## config.mk

```make
export PLATFORM = asap7
export DESIGN_NAME = mc_control
export DESIGN_NICKNAME = d
export VERILOG_FILES = /design/src/rtl/mc_control.sv
export SDC_FILE = /design/constraint.sdc
export NUM_CORES = 1
export LEC_CHECK = 0
export BUFFER_PORTS_ARGS = -buffer_cell BUFx2_ASAP7_75t_R
export CAP_MARGIN = 10
export CORE_MARGIN = 1
export CORE_UTILIZATION = 45
export CORNER = TC
export CTS_CLUSTER_DIAMETER = 25
export DETAILED_ROUTE_END_ITERATION = 10
export PLACE_DENSITY = 0.73
export SKIP_LAST_GASP = 1
export SLEW_MARGIN = 30
export SYNTH_ARGS = -nofsm -noshare
export SYNTH_HDL_FRONTEND = slang
export SYNTH_SLANG_ARGS = --single-unit
export TNS_END_PERCENT = 100
```

## constraint.sdc

```tcl
# times in ps, capacitances in fF
create_clock -name clk -period 290 [get_ports clk]
set_input_delay 58 -clock clk [delete_from_list [all_inputs] [get_ports clk]]
set_output_delay 58 -clock clk [all_outputs]
set_load 0.5 [all_outputs]
```

## src/rtl/mc_control.sv

```systemverilog
// Multi-cycle MIPS-subset control FSM with memory wait timeout and a sticky trap state.
// Optional jal/jr support (link_wen port, JR dispatch) is enabled by defining MC_JAL_EN.
module mc_control #(
    parameter int unsigned WAIT_MAX = 15
) (
    input  logic       clk,
    input  logic       rst,
    input  logic [5:0] op,
    input  logic [5:0] funct,
    input  logic       zero,
    input  logic       mem_ready,
    output logic       pc_wen,
    output logic       ir_wen,
    output logic       iord,
    output logic       mem_ren,
    output logic       mem_wen,
    output logic       rf_wen,
    output logic       rf_dst,
    output logic       data_rf,
    output logic       alu_src_a,
    output logic [1:0] pc_src,
    output logic [1:0] alu_src_b,
    output logic [3:0] alu_op,
    output logic [3:0] state,
`ifdef MC_JAL_EN
    output logic       link_wen,
`endif
    output logic       trap
);

    localparam int unsigned CNT_W = 8;
    localparam logic [CNT_W-1:0] WAIT_LIM = CNT_W'(WAIT_MAX);

    localparam logic [5:0] OP_RTYPE = 6'h00;
    localparam logic [5:0] OP_J     = 6'h02;
    localparam logic [5:0] OP_JAL   = 6'h03;
    localparam logic [5:0] OP_BEQ   = 6'h04;
    localparam logic [5:0] OP_ADDI  = 6'h08;
    localparam logic [5:0] OP_LW    = 6'h23;
    localparam logic [5:0] OP_SW    = 6'h2B;

    localparam logic [5:0] FN_JR  = 6'h08;
    localparam logic [5:0] FN_ADD = 6'h20;
    localparam logic [5:0] FN_SUB = 6'h22;
    localparam logic [5:0] FN_AND = 6'h24;
    localparam logic [5:0] FN_OR  = 6'h25;
    localparam logic [5:0] FN_SLT = 6'h2A;

    localparam logic [3:0] ALU_AND = 4'b0000;
    localparam logic [3:0] ALU_OR  = 4'b0001;
    localparam logic [3:0] ALU_ADD = 4'b0010;
    localparam logic [3:0] ALU_SUB = 4'b0110;
    localparam logic [3:0] ALU_SLT = 4'b0111;

    typedef enum logic [3:0] {
        S_FETCH   = 4'd0,
        S_DECODE  = 4'd1,
        S_MEMADDR = 4'd2,
        S_MEMRD   = 4'd3,
        S_MEMWB   = 4'd4,
        S_MEMWR   = 4'd5,
        S_EXEC    = 4'd6,
        S_RWB     = 4'd7,
        S_BRANCH  = 4'd8,
        S_JUMP    = 4'd9,
        S_IEXEC   = 4'd10,
        S_IWB     = 4'd11,
        S_JR      = 4'd12,
        S_TRAP    = 4'd13
    } state_t;

    state_t           cur;
    state_t           nxt;
    logic [CNT_W-1:0] wait_cnt;
    logic             waiting;
    logic             timeout;
    logic [3:0]       exec_alu;
    logic             exec_legal;

    assign waiting = (cur == S_FETCH) || (cur == S_MEMRD) || (cur == S_MEMWR);
    assign timeout = (wait_cnt == WAIT_LIM);
    assign state   = cur;

    // R-type function decode
    always_comb begin
        exec_alu   = ALU_AND;
        exec_legal = 1'b1;
        case (funct)
            FN_ADD:  exec_alu = ALU_ADD;
            FN_SUB:  exec_alu = ALU_SUB;
            FN_AND:  exec_alu = ALU_AND;
            FN_OR:   exec_alu = ALU_OR;
            FN_SLT:  exec_alu = ALU_SLT;
            default: exec_legal = 1'b0;
        endcase
    end

    // Next-state logic; mem_ready wins over a same-cycle timeout
    always_comb begin
        nxt = cur;
        case (cur)
            S_FETCH: begin
                if (mem_ready)    nxt = S_DECODE;
                else if (timeout) nxt = S_TRAP;
            end
            S_DECODE: begin
                case (op)
                    OP_RTYPE: begin
`ifdef MC_JAL_EN
                        nxt = (funct == FN_JR) ? S_JR : S_EXEC;
`else
                        nxt = (funct == FN_JR) ? S_TRAP : S_EXEC;
`endif
                    end
                    OP_LW, OP_SW: nxt = S_MEMADDR;
                    OP_BEQ:       nxt = S_BRANCH;
                    OP_ADDI:      nxt = S_IEXEC;
                    OP_J:         nxt = S_JUMP;
`ifdef MC_JAL_EN
                    OP_JAL:       nxt = S_JUMP;
`endif
                    default:      nxt = S_TRAP;
                endcase
            end
            S_MEMADDR: begin
                if (op == OP_LW)      nxt = S_MEMRD;
                else if (op == OP_SW) nxt = S_MEMWR;
                else                  nxt = S_TRAP;
            end
            S_MEMRD: begin
                if (mem_ready)    nxt = S_MEMWB;
                else if (timeout) nxt = S_TRAP;
            end
            S_MEMWR: begin
                if (mem_ready)    nxt = S_FETCH;
                else if (timeout) nxt = S_TRAP;
            end
            S_EXEC:   nxt = exec_legal ? S_RWB : S_TRAP;
            S_IEXEC:  nxt = S_IWB;
            S_MEMWB, S_RWB, S_BRANCH, S_JUMP, S_IWB, S_JR: nxt = S_FETCH;
            S_TRAP:   nxt = S_TRAP;
            default:  nxt = S_TRAP;
        endcase
    end

    // State register and per-state wait counter, cleared whenever the state changes
    always_ff @(posedge clk) begin
        if (!rst) begin
            cur      <= S_FETCH;
            wait_cnt <= '0;
        end else begin
            cur <= nxt;
            if (nxt != cur || !waiting) wait_cnt <= '0;
            else                        wait_cnt <= wait_cnt + CNT_W'(1);
        end
    end

    // Output decode of the current state; everything is forced low while reset is held
    always_comb begin
        pc_wen    = 1'b0;
        ir_wen    = 1'b0;
        iord      = 1'b0;
        mem_ren   = 1'b0;
        mem_wen   = 1'b0;
        rf_wen    = 1'b0;
        rf_dst    = 1'b0;
        data_rf   = 1'b0;
        alu_src_a = 1'b0;
        pc_src    = 2'd0;
        alu_src_b = 2'd0;
        alu_op    = 4'd0;
        trap      = 1'b0;
`ifdef MC_JAL_EN
        link_wen  = 1'b0;
`endif
        if (rst) begin
            case (cur)
                S_FETCH: begin
                    mem_ren   = 1'b1;
                    alu_src_b = 2'd1;
                    alu_op    = ALU_ADD;
                    ir_wen    = mem_ready;
                    pc_wen    = mem_ready;
                end
                S_DECODE: begin
                    alu_src_b = 2'd3;
                    alu_op    = ALU_ADD;
                end
                S_MEMADDR, S_IEXEC: begin
                    alu_src_a = 1'b1;
                    alu_src_b = 2'd2;
                    alu_op    = ALU_ADD;
                end
                S_MEMRD: begin
                    iord    = 1'b1;
                    mem_ren = 1'b1;
                end
                S_MEMWR: begin
                    iord    = 1'b1;
                    mem_wen = 1'b1;
                end
                S_MEMWB: begin
                    rf_wen  = 1'b1;
                    data_rf = 1'b1;
                end
                S_EXEC: begin
                    alu_src_a = 1'b1;
                    alu_op    = exec_alu;
                end
                S_RWB: begin
                    rf_wen = 1'b1;
                    rf_dst = 1'b1;
                end
                S_BRANCH: begin
                    alu_src_a = 1'b1;
                    alu_op    = ALU_SUB;
                    pc_src    = 2'd1;
                    pc_wen    = zero;
                end
                S_JUMP: begin
                    pc_wen = 1'b1;
                    pc_src = 2'd2;
`ifdef MC_JAL_EN
                    link_wen = (op == OP_JAL);
`endif
                end
                S_IWB:  rf_wen = 1'b1;
                S_JR: begin
                    pc_wen = 1'b1;
                    pc_src = 2'd3;
                end
                S_TRAP:  trap = 1'b1;
                default: trap = 1'b0;
            endcase
        end
    end

endmodule

```

Word level (Yosys, flattened, before mapping)

Cells that the tools add are included.

Register bits: 12
Input bits: 16
Output and inout port bits: 22
Logic and storage cells: 85

Add/subtract/negate cells: 1
Eq/ne operators: 26
Multiplexer cells: 38
Bitwise logic cells: 1
Reduce and logical (&&, ||, !) cells: 17

Operators with widths:

| cell                                                            | count |
|---|---|
| 6-bit == test, second input constant                            | 7 |
| 4-bit two-way mux                                               | 9 |
| 4-bit case mux with 8 select lines                              | 1 |
| 4-bit == test, second input constant                            | 6 |
| 1-bit two-way mux                                               | 20 |
| 4-bit case mux with 5 select lines                              | 1 |
| 4-bit by 3-bit == test with 1-bit output, second input constant | 4 |
| 6-bit by 4-bit == test with 1-bit output, second input constant | 2 |
| 2-bit case mux with 3 select lines                              | 2 |
| 3-bit case mux with 4 select lines                              | 1 |
| 4-bit case mux with 3 select lines                              | 1 |
| 2-bit OR reduction                                              | 6 |
| 8-bit by 1-bit adder with 8-bit output, second input constant   | 1 |
| 4-bit by 2-bit == test with 1-bit output, second input constant | 2 |
| 8-bit by 4-bit == test with 1-bit output, second input constant | 1 |
| 4-bit OR reduction                                              | 2 |
| 6-bit by 2-bit == test with 1-bit output, second input constant | 1 |
| 6-bit by 3-bit == test with 1-bit output, second input constant | 1 |
| 6-bit zero test                                                 | 1 |
| 6-bit OR reduction                                              | 1 |
| 5-bit OR reduction                                              | 1 |
| 4-bit by 1-bit == test with 1-bit output, second input constant | 1 |
| 4-bit zero test                                                 | 1 |
| 2-bit two-way mux                                               | 2 |
| 6 further kinds                                                 | 8 |

Longest topological paths before layout

Gate-level depths: netlist of the first run.

Word-level depth: 8
Depth in mapped cells: 8
Mapped depth without buffers: 7

Least setup slack after synthesis of the first run

OpenSTA, ideal clock, no wires.

Path kind: input-to-reg
Start point: input port op[3]
End point: register wait_cnt[5]
Library setup time: 20.5 ps
Arrival: 282.3 ps
Required time: 269.5 ps
Setup slack: -12.8 ps
Cell stages on the path: 8
Path buffers: 1
Cells stage by stage: BUFx3 XNOR2x2 NOR2x1 AO32x1 AO221x1 AOI211x1 AO21x1 AND4x2

Word-level cells in the longest chain between the ends: 7
Elaborated cells on any way between the ends: 14
Classes of those cells: 6 x eq/ne; 4 x mux; 4 x reduce/logical

Ends and longest elaborated chain:

| what                                                                    | line          | text |
|---|---|---|
| start, declared                                                         | 8             | `input logic [5:0] op,` |
| 6-bit == test (on tied branches)                                        | 107, 126, 127 |  |
| 2-bit OR reduction or 4-bit two-way mux (tied branches)                 | 107, 127      |  |
| 4-bit case mux with 5 select lines or 4-bit two-way mux (tied branches) | 107, 126      |  |
| 4-bit case mux with 8 select lines (*)                                  | 101           | `case (cur)` |
| 4-bit inequality test (*)                                               | 153           | `if (nxt != cur \|\| !waiting) wait_cnt <= '0;` |
| 1-bit logical OR (*)                                                    | 153           |  |
| 2-bit OR reduction (no line) (*)                                        | -             |  |
| end signal, assigned                                                    | 154           | `else wait_cnt <= wait_cnt + CNT_W'(1);` |
| end, declared                                                           | 74            | `logic [CNT_W-1:0] wait_cnt;` |

Mark *: on every way between the ends. The rest lies on a longest branch, timed or not.
A chain may end at the register's enable or synchronous reset.

Worst setup path in the final report of the first run

Start point: register cur[2] (netlist: state[2])
End point: output port pc_wen

Word-level cells in the longest chain between the ends: 4
Elaborated cells on any way between the ends: 7
Classes of those cells: 3 x eq/ne; 2 x mux; 2 x reduce/logical

Ends and longest elaborated chain:

| what                                   | line | text |
|---|---|---|
| start, declared                        | 72   | `state_t cur;` |
| start signal, assigned                 | 152  | `cur <= nxt;` |
| 4-bit == test                          | 177  | `case (cur)` |
| 2-bit OR reduction (no line)           | -    |  |
| 1-bit case mux with 3 select lines (*) | 177  |  |
| 1-bit two-way mux (*)                  | 176  | `if (rst) begin` |
| end, declared                          | 12   | `output logic pc_wen,` |

Marks and branches as above.

==> flow_metrics.py, run 1 <==
metrics = {
    "run_status": {
        "status": "finished with violations",
        "violations": "setup timing",
    },
    "global_route": {
        "first_global_vias": 1797,
        "grt_max_degree": 13,
        "overflow": 0,
        "globalRouteTotalUtil": 0.0876,
        "grt_pass1_wl_um": 787,
    },
    "critical_path": {
        "start_kind": "register",
        "cpMaxStageDelayCell": "DFFHQNx1",
        "crit_buf_inv": 3,
        "cpMostUsedCell": "BUFx3",
        "crit_path_max_incr_delay_ps": 63,
        "crit_family": "buffers and inverters",
        "worstSetupPathType": "register to output pin",
        "crit_fanout": 4,
        "path_cells": "BUFx3 > BUFx6f > XOR2x2 > AND3x1 > OR3x1 > BUFx3",
        "cp.arrival_ps": 251,
        "cp-end-kind": "output pin",
        "required_ps": 232,
    },
    "floorplanning": {
        "io_pins": 38,
        "chipHeight_um": 8.34,
        "initial_core_util": 0.465,
        "rows": 23,
        "core_area_um2": 38.9,
        "fp.dieArea_um2": 69.6,
        "die_width_um": 8.34,
    },
    "clock_tree": {
        "ctsHtreeMaxLevel": 1,
        "cts_buffers": 3,
        "cts_hold_buf": 0,
        "clk_latency_ps": 40,
        "path_clk_slew_ps": 20,
        "cts_tree": "done",
        "cts_buffer_depth": 2,
        "clock_sinks": 12,
        "clock-root-buffer": "BUFx2",
    },
    "synthesis": {
        "synth-warning-count": 1,
        "synth_area_leader_cell": "DFFHQNx1",
        "synthesis.area_um2": 18.1,
        "synth_top_area_frac": 0.193,
        "syn_avg_cell_area_um2": 0.112,
        "syn-instance-count": 161,
        "synth-seq-area-share": 0.193,
        "synth.distinct_cells": 34,
        "async_flop_share": 0,
        "synth_ff_type": "DFFHQNx1",
        "synth-seq-cells": 12,
        "synth_common_cells": "AND3x1, AND2x2, DFFHQNx1",
        "synth_area_leaders": "DFFHQNx1, AND3x1, AND2x2",
        "syn-num-nets": 177,
        "synth.most_common_cell": "AND3x1",
    },
    "final_layout": {
        "regArea_um2": 3.51,
        "multi_input_area_um2": 13.6,
        "diodes": 0,
        "fin_area_um2": 27.2,
        "fin_cells": 286,
        "nets": 258,
        "syn_to_final_growth_pct": 50.1,
        "fillCellCount": 207,
        "drive_gt1_frac": 0.588,
    },
    "sta": {
        "finalCritPeriodShare": 1.07,
        "worstMarginPinSlew_ps": 42.9,
        "final_hold_viol_count": 0,
        "setup_violations": 17,
        "max_freq_mhz": 3230,
        "finClkSkew_ps": 2.73,
        "relSlewSlack": 0.866,
        "fin_ws_ps": -19.3,
        "rsz0062_at_grt": "yes",
        "setup-tns-final_ps": -154,
        "fin_crit_ps": 309,
        "maxSlewViolCount": 0,
    },
    "pwr": {
        "p_clk_frac": 0.100,
        "pwr-share-seq": 0.236,
        "comb_power_share": 0.663,
        "ir_drop_v": 0.00290,
        "switchingPower_mw": 0.0922,
        "swShare": 0.358,
        "p_per_area_mw_per_mm2": 9470,
        "power.total_mw": 0.257,
        "power.leakage_nw": 30.7,
        "intPower_mw": 0.165,
    },
    "job": {
        "max_cap_violations": 0,
    },
    "detailed_routing": {
        "drtAntennaViolNets": 0,
        "wirelength_um": 493,
        "vias": 1882,
        "post_drt_wl_per_cell_um": 1.72,
        "firstDrtPassIters": 2,
        "viasPerCell": 6.58,
        "drt_iter0_drc": 33,
        "drt_drc_violations_left": 0,
    },
    "placement": {
        "place_ws_ps": -27.9,
        "hpwl_um": 377,
        "dpl.cell_count": 268,
        "place_congestion": 0.524,
        "place_area_um2": 24.5,
        "portBuffers": 36,
    },
    "min_path": {
        "holdCritPathClass": "input pin to register",
    },
}
[metal layers]
layer	vias up	track usage	wire length, um
M1	742	-	-
M2	999	0.171	169
M3	115	0.203	264
M4	26	0.0218	39
M5	0	0.0235	19
M6	0	0	0
M7	-	0	0
[power by group through the flow]
stage | sequential, mW | combinational, mW | clock (mW)
after floorplan | 0.0624 | 0.0894 | 0
after global placement | 0.0637 | 0.134 | 0
after detailed placement | 0.0638 | 0.135 | 0
after CTS | 0.0608 | 0.162 | 0.0252
after global routing | 0.0611 | 0.176 | 0.0281
final | 0.0608 | 0.171 | 0.0258
[flip-flops by register name, summed over array words and instances (netlist names)]
register and cells:
state 4, wait_cnt 8
[repair_timing]
action,in CTS,in global routing
cloned,0,0
endpoints found under the setup margin,15,18
setup buffers,14,1
gates resized for setup,13,10
endpoints found under the hold margin,0,0
pin swaps,12,18
[through the flow]
stage / util / hold WS [ps]
after global placement: 0.629 / 67.2
final: 0.698 / 54.2
after floorplan: - / 65.8
after detailed placement: 0.629 / 69.4
after CTS: 0.683 / 53.0
after global routing: 0.698 / 53.8
[final timing paths]
path / to / start / slack [ps] / depth (start not counted)
setup / recovery: pc_wen / state[2] / -19 / 6
hold / removal: state[1] / rst / 54 / 2
setup reg to reg: wait_cnt[3] / state[2] / -13 / 9
hold reg to reg: wait_cnt[0] / wait_cnt[0] / 78 / 2
[logic make-up (layout without fill, tap and decap cells)]
| family | Yosys count | in the layout | share of synthesized area |
|---|---|---|---|
| AOI/OAI and AO/OA | 31 | 31 | 0.194 |
| DFF | 12 | 12 | 0.193 |
| other | 1 | 1 | 0.00242 |
| xor gates and xnor gates | 7 | 7 | 0.0620 |
| and+or+nand+nor | 88 | 88 | 0.473 |
| buffers and inverters | 22 | 101 | 0.0749 |
[cell usage in the layout (no fill, tap or decap), drive strengths merged]
master / synthesis / final
DFFHQN: 12 / 12
AO32: 5 / 5
OA211: 2 / 2
XOR2: 5 / 5
AND5: 1 / 1
AND4: 8 / 8
AOI21: 3 / 3
AND3: 22 / 22
AO22: 1 / 1
BUF: 10 / 89
NOR2: 6 / 6
NAND2: 10 / 10
OR5: 3 / 3
AO211: 1 / 1
NAND3: 2 / 2
AOI211: 1 / 1
TIELO: 1 / 1
NOR3: 3 / 3
OR3: 10 / 10
AO221: 1 / 1
AND2: 14 / 14
OR2: 3 / 3
XNOR2: 2 / 2
INV: 12 / 12
OR4: 6 / 6
AO21: 8 / 8
OA21: 6 / 6
OAI21: 3 / 3
[layout make-up]
type / count / share of cell area
inverter: 12 / 0.0209
tie: 1 / 0.00161
sequential: 12 / 0.129
multi-input combinational: 126 / 0.501
tap: 46 / 0.0494
timing repair buffer: 86 / 0.290
clock buffer: 3 / 0.00805
No activity file was read; power rests on OpenSTA's default activity.
==> inputs of run 2 (changes only) <==
--- a/config.mk
+++ b/config.mk
@@ -13,7 +13,6 @@
 export CTS_CLUSTER_DIAMETER = 25
 export DETAILED_ROUTE_END_ITERATION = 10
 export PLACE_DENSITY = 0.73
-export SKIP_LAST_GASP = 1
 export SLEW_MARGIN = 30
 export SYNTH_ARGS = -nofsm -noshare
 export SYNTH_HDL_FRONTEND = slang
==> flow_metrics.py, run 2 (synthesized netlist as in run 1, its figures left out) <==
metrics = {
    "run_status": {
        "status": "finished with violations",
        "violations": "setup timing",
    },
    "final_layout": {
        "final_cell_mix": "BUFx3, BUFx2, AND3x1, AND2x2, DFFHQNx1",
        "layout_commonest_cell": "BUFx3",
        "drive_gt1_frac": 0.582,
        "diodes": 0,
        "fin_area_um2": 27.0,
        "syn_to_final_growth_pct": 49.1,
        "largest_register_ffs": 8,
        "regMostFlops": "wait_cnt",
        "nets": 257,
    },
    "critical_path": {
        "reg2reg_from": "state[2]",
        "r2r_slack_ps": -14,
        "cp-end-kind": "output pin",
        "worstSetupPathType": "register to output pin",
        "r2r_cells": 9,
        "crit_fanout": 4,
        "endpoint": "pc_wen",
        "start_kind": "register",
        "cp.arrival_ps": 251,
        "r2r_end": "wait_cnt[3]",
        "crit_start": "state[2]",
        "required_ps": 232,
    },
    "global_route": {
        "first_global_vias": 1797,
        "globalRouteTotalUtil": 0.0876,
        "overflow": 0,
        "grt_max_degree": 13,
        "grt_pass1_wl_um": 787,
    },
    "clock_tree": {
        "path_clk_slew_ps": 20,
        "cts_hold_buf": 0,
        "clk_latency_ps": 39,
        "cts_buffer_depth": 2,
        "ctsHtreeMaxLevel": 1,
        "cts_buffers": 3,
        "clock_sinks": 12,
        "clock-root-buffer": "BUFx2",
        "cts_tree": "done",
    },
    "pwr": {
        "p_per_area_mw_per_mm2": 9420,
        "power.total_mw": 0.254,
        "power.leakage_nw": 30.4,
        "ir_drop_v": 0.00286,
    },
    "floorplanning": {
        "io_pins": 38,
        "initial_core_util": 0.465,
        "core_area_um2": 38.9,
        "fp.dieArea_um2": 69.6,
        "rows": 23,
        "chipHeight_um": 8.34,
        "die_width_um": 8.34,
    },
    "sta": {
        "rsz0062_at_grt": "yes",
        "maxSlewViolCount": 0,
        "setup_violations": 17,
        "relSlewSlack": 0.866,
        "max_freq_mhz": 3230,
        "fin_crit_ps": 309,
        "fin_hold_ws_ps": 55.2,
        "finClkSkew_ps": 2.34,
        "final_hold_viol_count": 0,
        "worstMarginPinSlew_ps": 43.0,
        "finalCritPeriodShare": 1.07,
        "fin_ws_ps": -19.4,
    },
    "detailed_routing": {
        "viasPerCell": 6.54,
        "post_drt_wl_per_cell_um": 1.70,
        "wirelength_um": 485,
        "vias": 1865,
        "wl_m4_um": 43,
        "m2_length_um": 165,
        "drtAntennaViolNets": 0,
        "firstDrtPassIters": 3,
        "drt_iter0_drc": 25,
        "m3_wirelength_um": 258,
        "drt_drc_violations_left": 0,
    },
    "placement": {
        "portBuffers": 36,
        "hpwl_um": 377,
        "place_ws_ps": -27.9,
        "place_area_um2": 24.5,
        "place_congestion": 0.524,
    },
    "job": {
        "max_cap_violations": 0,
    },
    "min_path": {
        "holdCritPathClass": "input pin to register",
    },
}
run 2: power by group:
group / internal (mW) / leakage (nW) / total (mW) / switching [mW]
clock network: 0.0107 / 0.205 / 0.0251 / 0.0144
logic: 0.0967 / 27.5 / 0.168 / 0.0714
registers: 0.0566 / 2.70 / 0.0609 / 0.00432
total: 0.164 / 30.4 / 0.254 / 0.0901
run 2: metal layers:
| metal | track usage | vias up | share of wire |
|---|---|---|---|
| M1 | - | 740 | - |
| M2 | 0.171 | 976 | 0.34 |
| M3 | 0.203 | 121 | 0.53 |
| M4 | 0.0218 | 28 | 0.089 |
| M5 | 0.0235 | 0 | 0.037 |
| M6 | 0 | 0 | 0 |
| M7 | 0 | - | 0 |
run 2: final cells by class:
class                   instances  area, um^2
multi-input cells             126        13.5
fillers                       206        11.9
repair buffers                 85        7.74
flip-flops and latches         12        3.51
well taps                      46        1.34
inverters                      12       0.569
clock buffers                   3       0.219
tie cells                       1      0.0437
run 2: through the flow:
step	setup TNS [ps]	utilization	std cells
detailed placement	-189	0.629	268
CTS	-107	0.683	285
floorplan	-59.8	-	161
global placement	-162	0.629	268
global route	-262	0.693	285
finish	-161	0.693	285
run 2: how the worst min path moves through the flow:
stage / to / slack (ps) / depth (start not counted) / startpoint
floorplan: wait_cnt[3] / 66 / 2 / wait_cnt[3]
global placement: wait_cnt[3] / 67 / 2 / wait_cnt[3]
detailed placement: wait_cnt[3] / 69 / 2 / wait_cnt[3]
CTS: state[1] / 53 / 2 / rst
global route: state[1] / 54 / 2 / rst
finish: state[1] / 55 / 2 / rst
run 2: critical path, cell delays in order, from the launching register on:
cell and delay (ps):
DFFHQNx1 63, BUFx3 31, BUFx6f 21, XOR2x2 32, AND3x1 28, OR3x1 19
BUFx3 17
run 2: repair_timing:
item,CTS,global route
pin swaps,14,10
setup endpoints to repair,15,18
resized for setup,14,12
setup buffers,14,0
==> inputs of run 3 (changes only) <==
--- a/config.mk
+++ b/config.mk
@@ -5,7 +5,7 @@
 export SDC_FILE = /design/constraint.sdc
 export NUM_CORES = 1
 export LEC_CHECK = 0
-export BUFFER_PORTS_ARGS = -buffer_cell BUFx2_ASAP7_75t_R
+export BUFFER_PORTS_ARGS = -buffer_cell BUFx3_ASAP7_75t_R
 export CAP_MARGIN = 10
 export CORE_MARGIN = 1
 export CORE_UTILIZATION = 45
@@ -13,7 +13,7 @@
 export CTS_CLUSTER_DIAMETER = 25
 export DETAILED_ROUTE_END_ITERATION = 10
 export PLACE_DENSITY = 0.73
-export SLEW_MARGIN = 30
+export SLEW_MARGIN = 20
 export SYNTH_ARGS = -nofsm -noshare
 export SYNTH_HDL_FRONTEND = slang
 export SYNTH_SLANG_ARGS = --single-unit
==> flow_metrics.py, run 3 (synthesized netlist as in run 1, its figures left out) <==
metrics = {
    "sta": {
        "finalCritPeriodShare": 1.07,
        "finClkSkew_ps": 2.40,
        "max_freq_mhz": 3210,
        "worstMarginPinSlew_ps": 44.0,
        "final_hold_viol_count": 0,
        "fin_ws_ps": -21.4,
        "fin_crit_ps": 311,
        "fin_hold_ws_ps": 48.5,
        "maxSlewViolCount": 0,
        "relSlewSlack": 0.862,
        "rsz0062_at_grt": "yes",
        "setup_violations": 19,
    },
    "final_layout": {
        "layout_commonest_cell": "BUFx3",
        "largest_register_ffs": 8,
        "diodes": 0,
        "syn_to_final_growth_pct": 58.7,
        "regMostFlops": "wait_cnt",
        "drive_gt1_frac": 0.618,
        "final_cell_mix": "BUFx3, AND3x1, DFFHQNx1",
        "nets": 267,
        "final_util": 0.738,
    },
    "clock_tree": {
        "ctsHtreeMaxLevel": 1,
        "clk_latency_ps": 40,
        "clock_sinks": 12,
        "clock-root-buffer": "BUFx2",
        "cts_hold_buf": 0,
        "cts_buffer_depth": 2,
        "cts_buffers": 3,
        "path_clk_slew_ps": 20,
        "cts_tree": "done",
    },
    "placement": {
        "portBuffers": 36,
        "place_congestion": 0.506,
        "hpwl_um": 366,
        "place_ws_ps": -18.4,
    },
    "pwr": {
        "swShare": 0.359,
        "intPower_mw": 0.172,
        "power.total_mw": 0.268,
        "comb_power_share": 0.680,
        "power.leakage_nw": 34.1,
        "p_per_area_mw_per_mm2": 9330,
        "p_clk_frac": 0.094,
        "pwr-share-seq": 0.227,
        "switchingPower_mw": 0.0961,
        "ir_drop_v": 0.00285,
    },
    "floorplanning": {
        "die_width_um": 8.34,
        "core_area_um2": 38.9,
        "rows": 23,
        "fp.dieArea_um2": 69.6,
        "initial_core_util": 0.465,
        "chipHeight_um": 8.34,
        "io_pins": 38,
    },
    "min_path": {
        "holdCritPathClass": "input pin to register",
    },
    "critical_path": {
        "worstSetupPathType": "register to output pin",
        "crit_path_max_incr_delay_ps": 63,
        "cp.arrival_ps": 253,
        "crit_fanout": 5,
        "cpMaxStageDelayCell": "DFFHQNx1",
        "crit_buf_inv": 3,
        "start_kind": "register",
        "path_cells": "BUFx3 > BUFx6f > AND4x1 > AND3x1 > OR3x1 > BUFx3",
        "crit_family": "simple AND/OR/NAND/NOR gates",
        "cp-end-kind": "output pin",
        "cpMostUsedCell": "BUFx3",
        "required_ps": 232,
    },
    "detailed_routing": {
        "viasPerCell": 6.73,
        "drt_drc_violations_left": 0,
        "wirelength_um": 536,
        "drtAntennaViolNets": 0,
        "vias": 1984,
        "firstDrtPassIters": 4,
        "drt_iter0_drc": 33,
        "post_drt_wl_per_cell_um": 1.82,
    },
    "global_route": {
        "overflow": 0,
        "grt_max_degree": 10,
        "globalRouteTotalUtil": 0.0922,
        "first_global_vias": 1860,
        "grt_pass1_wl_um": 824,
    },
    "run_status": {
        "status": "finished with violations",
        "violations": "setup timing",
    },
    "job": {
        "max_cap_violations": 0,
    },
}
-- run 3: cell count changes in the layout (fill, tap and decap cells not counted), moves of 2 or more --
| cell | before | now |
|---|---|---|
| AND2x2 | 12 | 9 |
| NOR2x1 | 6 | 4 |
| BUFx2 | 30 | 4 |
| NOR2x2 | 0 | 2 |
| BUFx3 | 48 | 84 |
| AND2x4 | 2 | 5 |
-- run 3: timing repair --
action,4_1_cts,5_1_grt
pin swaps,18,14
cloned,1,0
setup endpoints to repair,22,19
setup buffers,17,6
resized for setup,18,6
-- run 3: per-stage QoR --
step / instance area [um^2] / setup TNS [ps] / std cells
after detailed placement: 25.0 / -115 / 268
after CTS: 27.8 / -87.4 / 289
after global placement: 25.0 / -109 / 268
after floorplan: 18.1 / -59.8 / 161
after global routing: 28.7 / -254 / 295
final: 28.7 / -139 / 295
-- run 3: layout make-up --
class,count,area (um^2)
Clock buffer,3,0.219
Multi-Input combinational cell,126,14.0
Inverter,12,0.569
Tie cell,1,0.0437
Sequential cell,12,3.51
Tap cell,46,1.34
Fill cell,180,10.2
Timing Repair Buffer,95,9.00
-- run 3: power by group through the flow --
stage          logic [mW]  registers (mW)  clock network [mW]
5_1_grt             0.187          0.0607              0.0269
6_report            0.182          0.0607              0.0251
4_1_cts             0.169          0.0606              0.0253
3_3_place_gp        0.137          0.0642                   0
2_1_floorplan      0.0894          0.0624                   0
3_5_place_dp        0.139          0.0643                   0
-- run 3: worst paths after layout --
check,from,to,slack [ps],cells past startpoint
worst max-delay path,state[0],pc_wen,-21,6
worst min-delay path,rst,state[1],48,2
worst max register to register,state[2],wait_cnt[3],-10,9
worst min register to register,wait_cnt[0],wait_cnt[0],79,2
-- run 3: metal layers --
layer  global-route usage  vias to the layer above  routed length, um
M1                      -                      760                  -
M3                  0.206                      149                280
M4                 0.0290                       32                 51
M5                 0.0241                        0                 24
M6                      0                        0                  0
M2                  0.184                     1043                180
M7                      0                        -                  0
-- run 3: worst reg2reg max path: stages (launching register included) --
cell and delay, ps:
DFFHQNx1 62, BUFx3 27, BUFx6f 21, BUFx12f 19, NOR2x2 9, OA21x2 25
AO221x1 36, AOI211x1 17, AO21x2 35, AND4x2 38
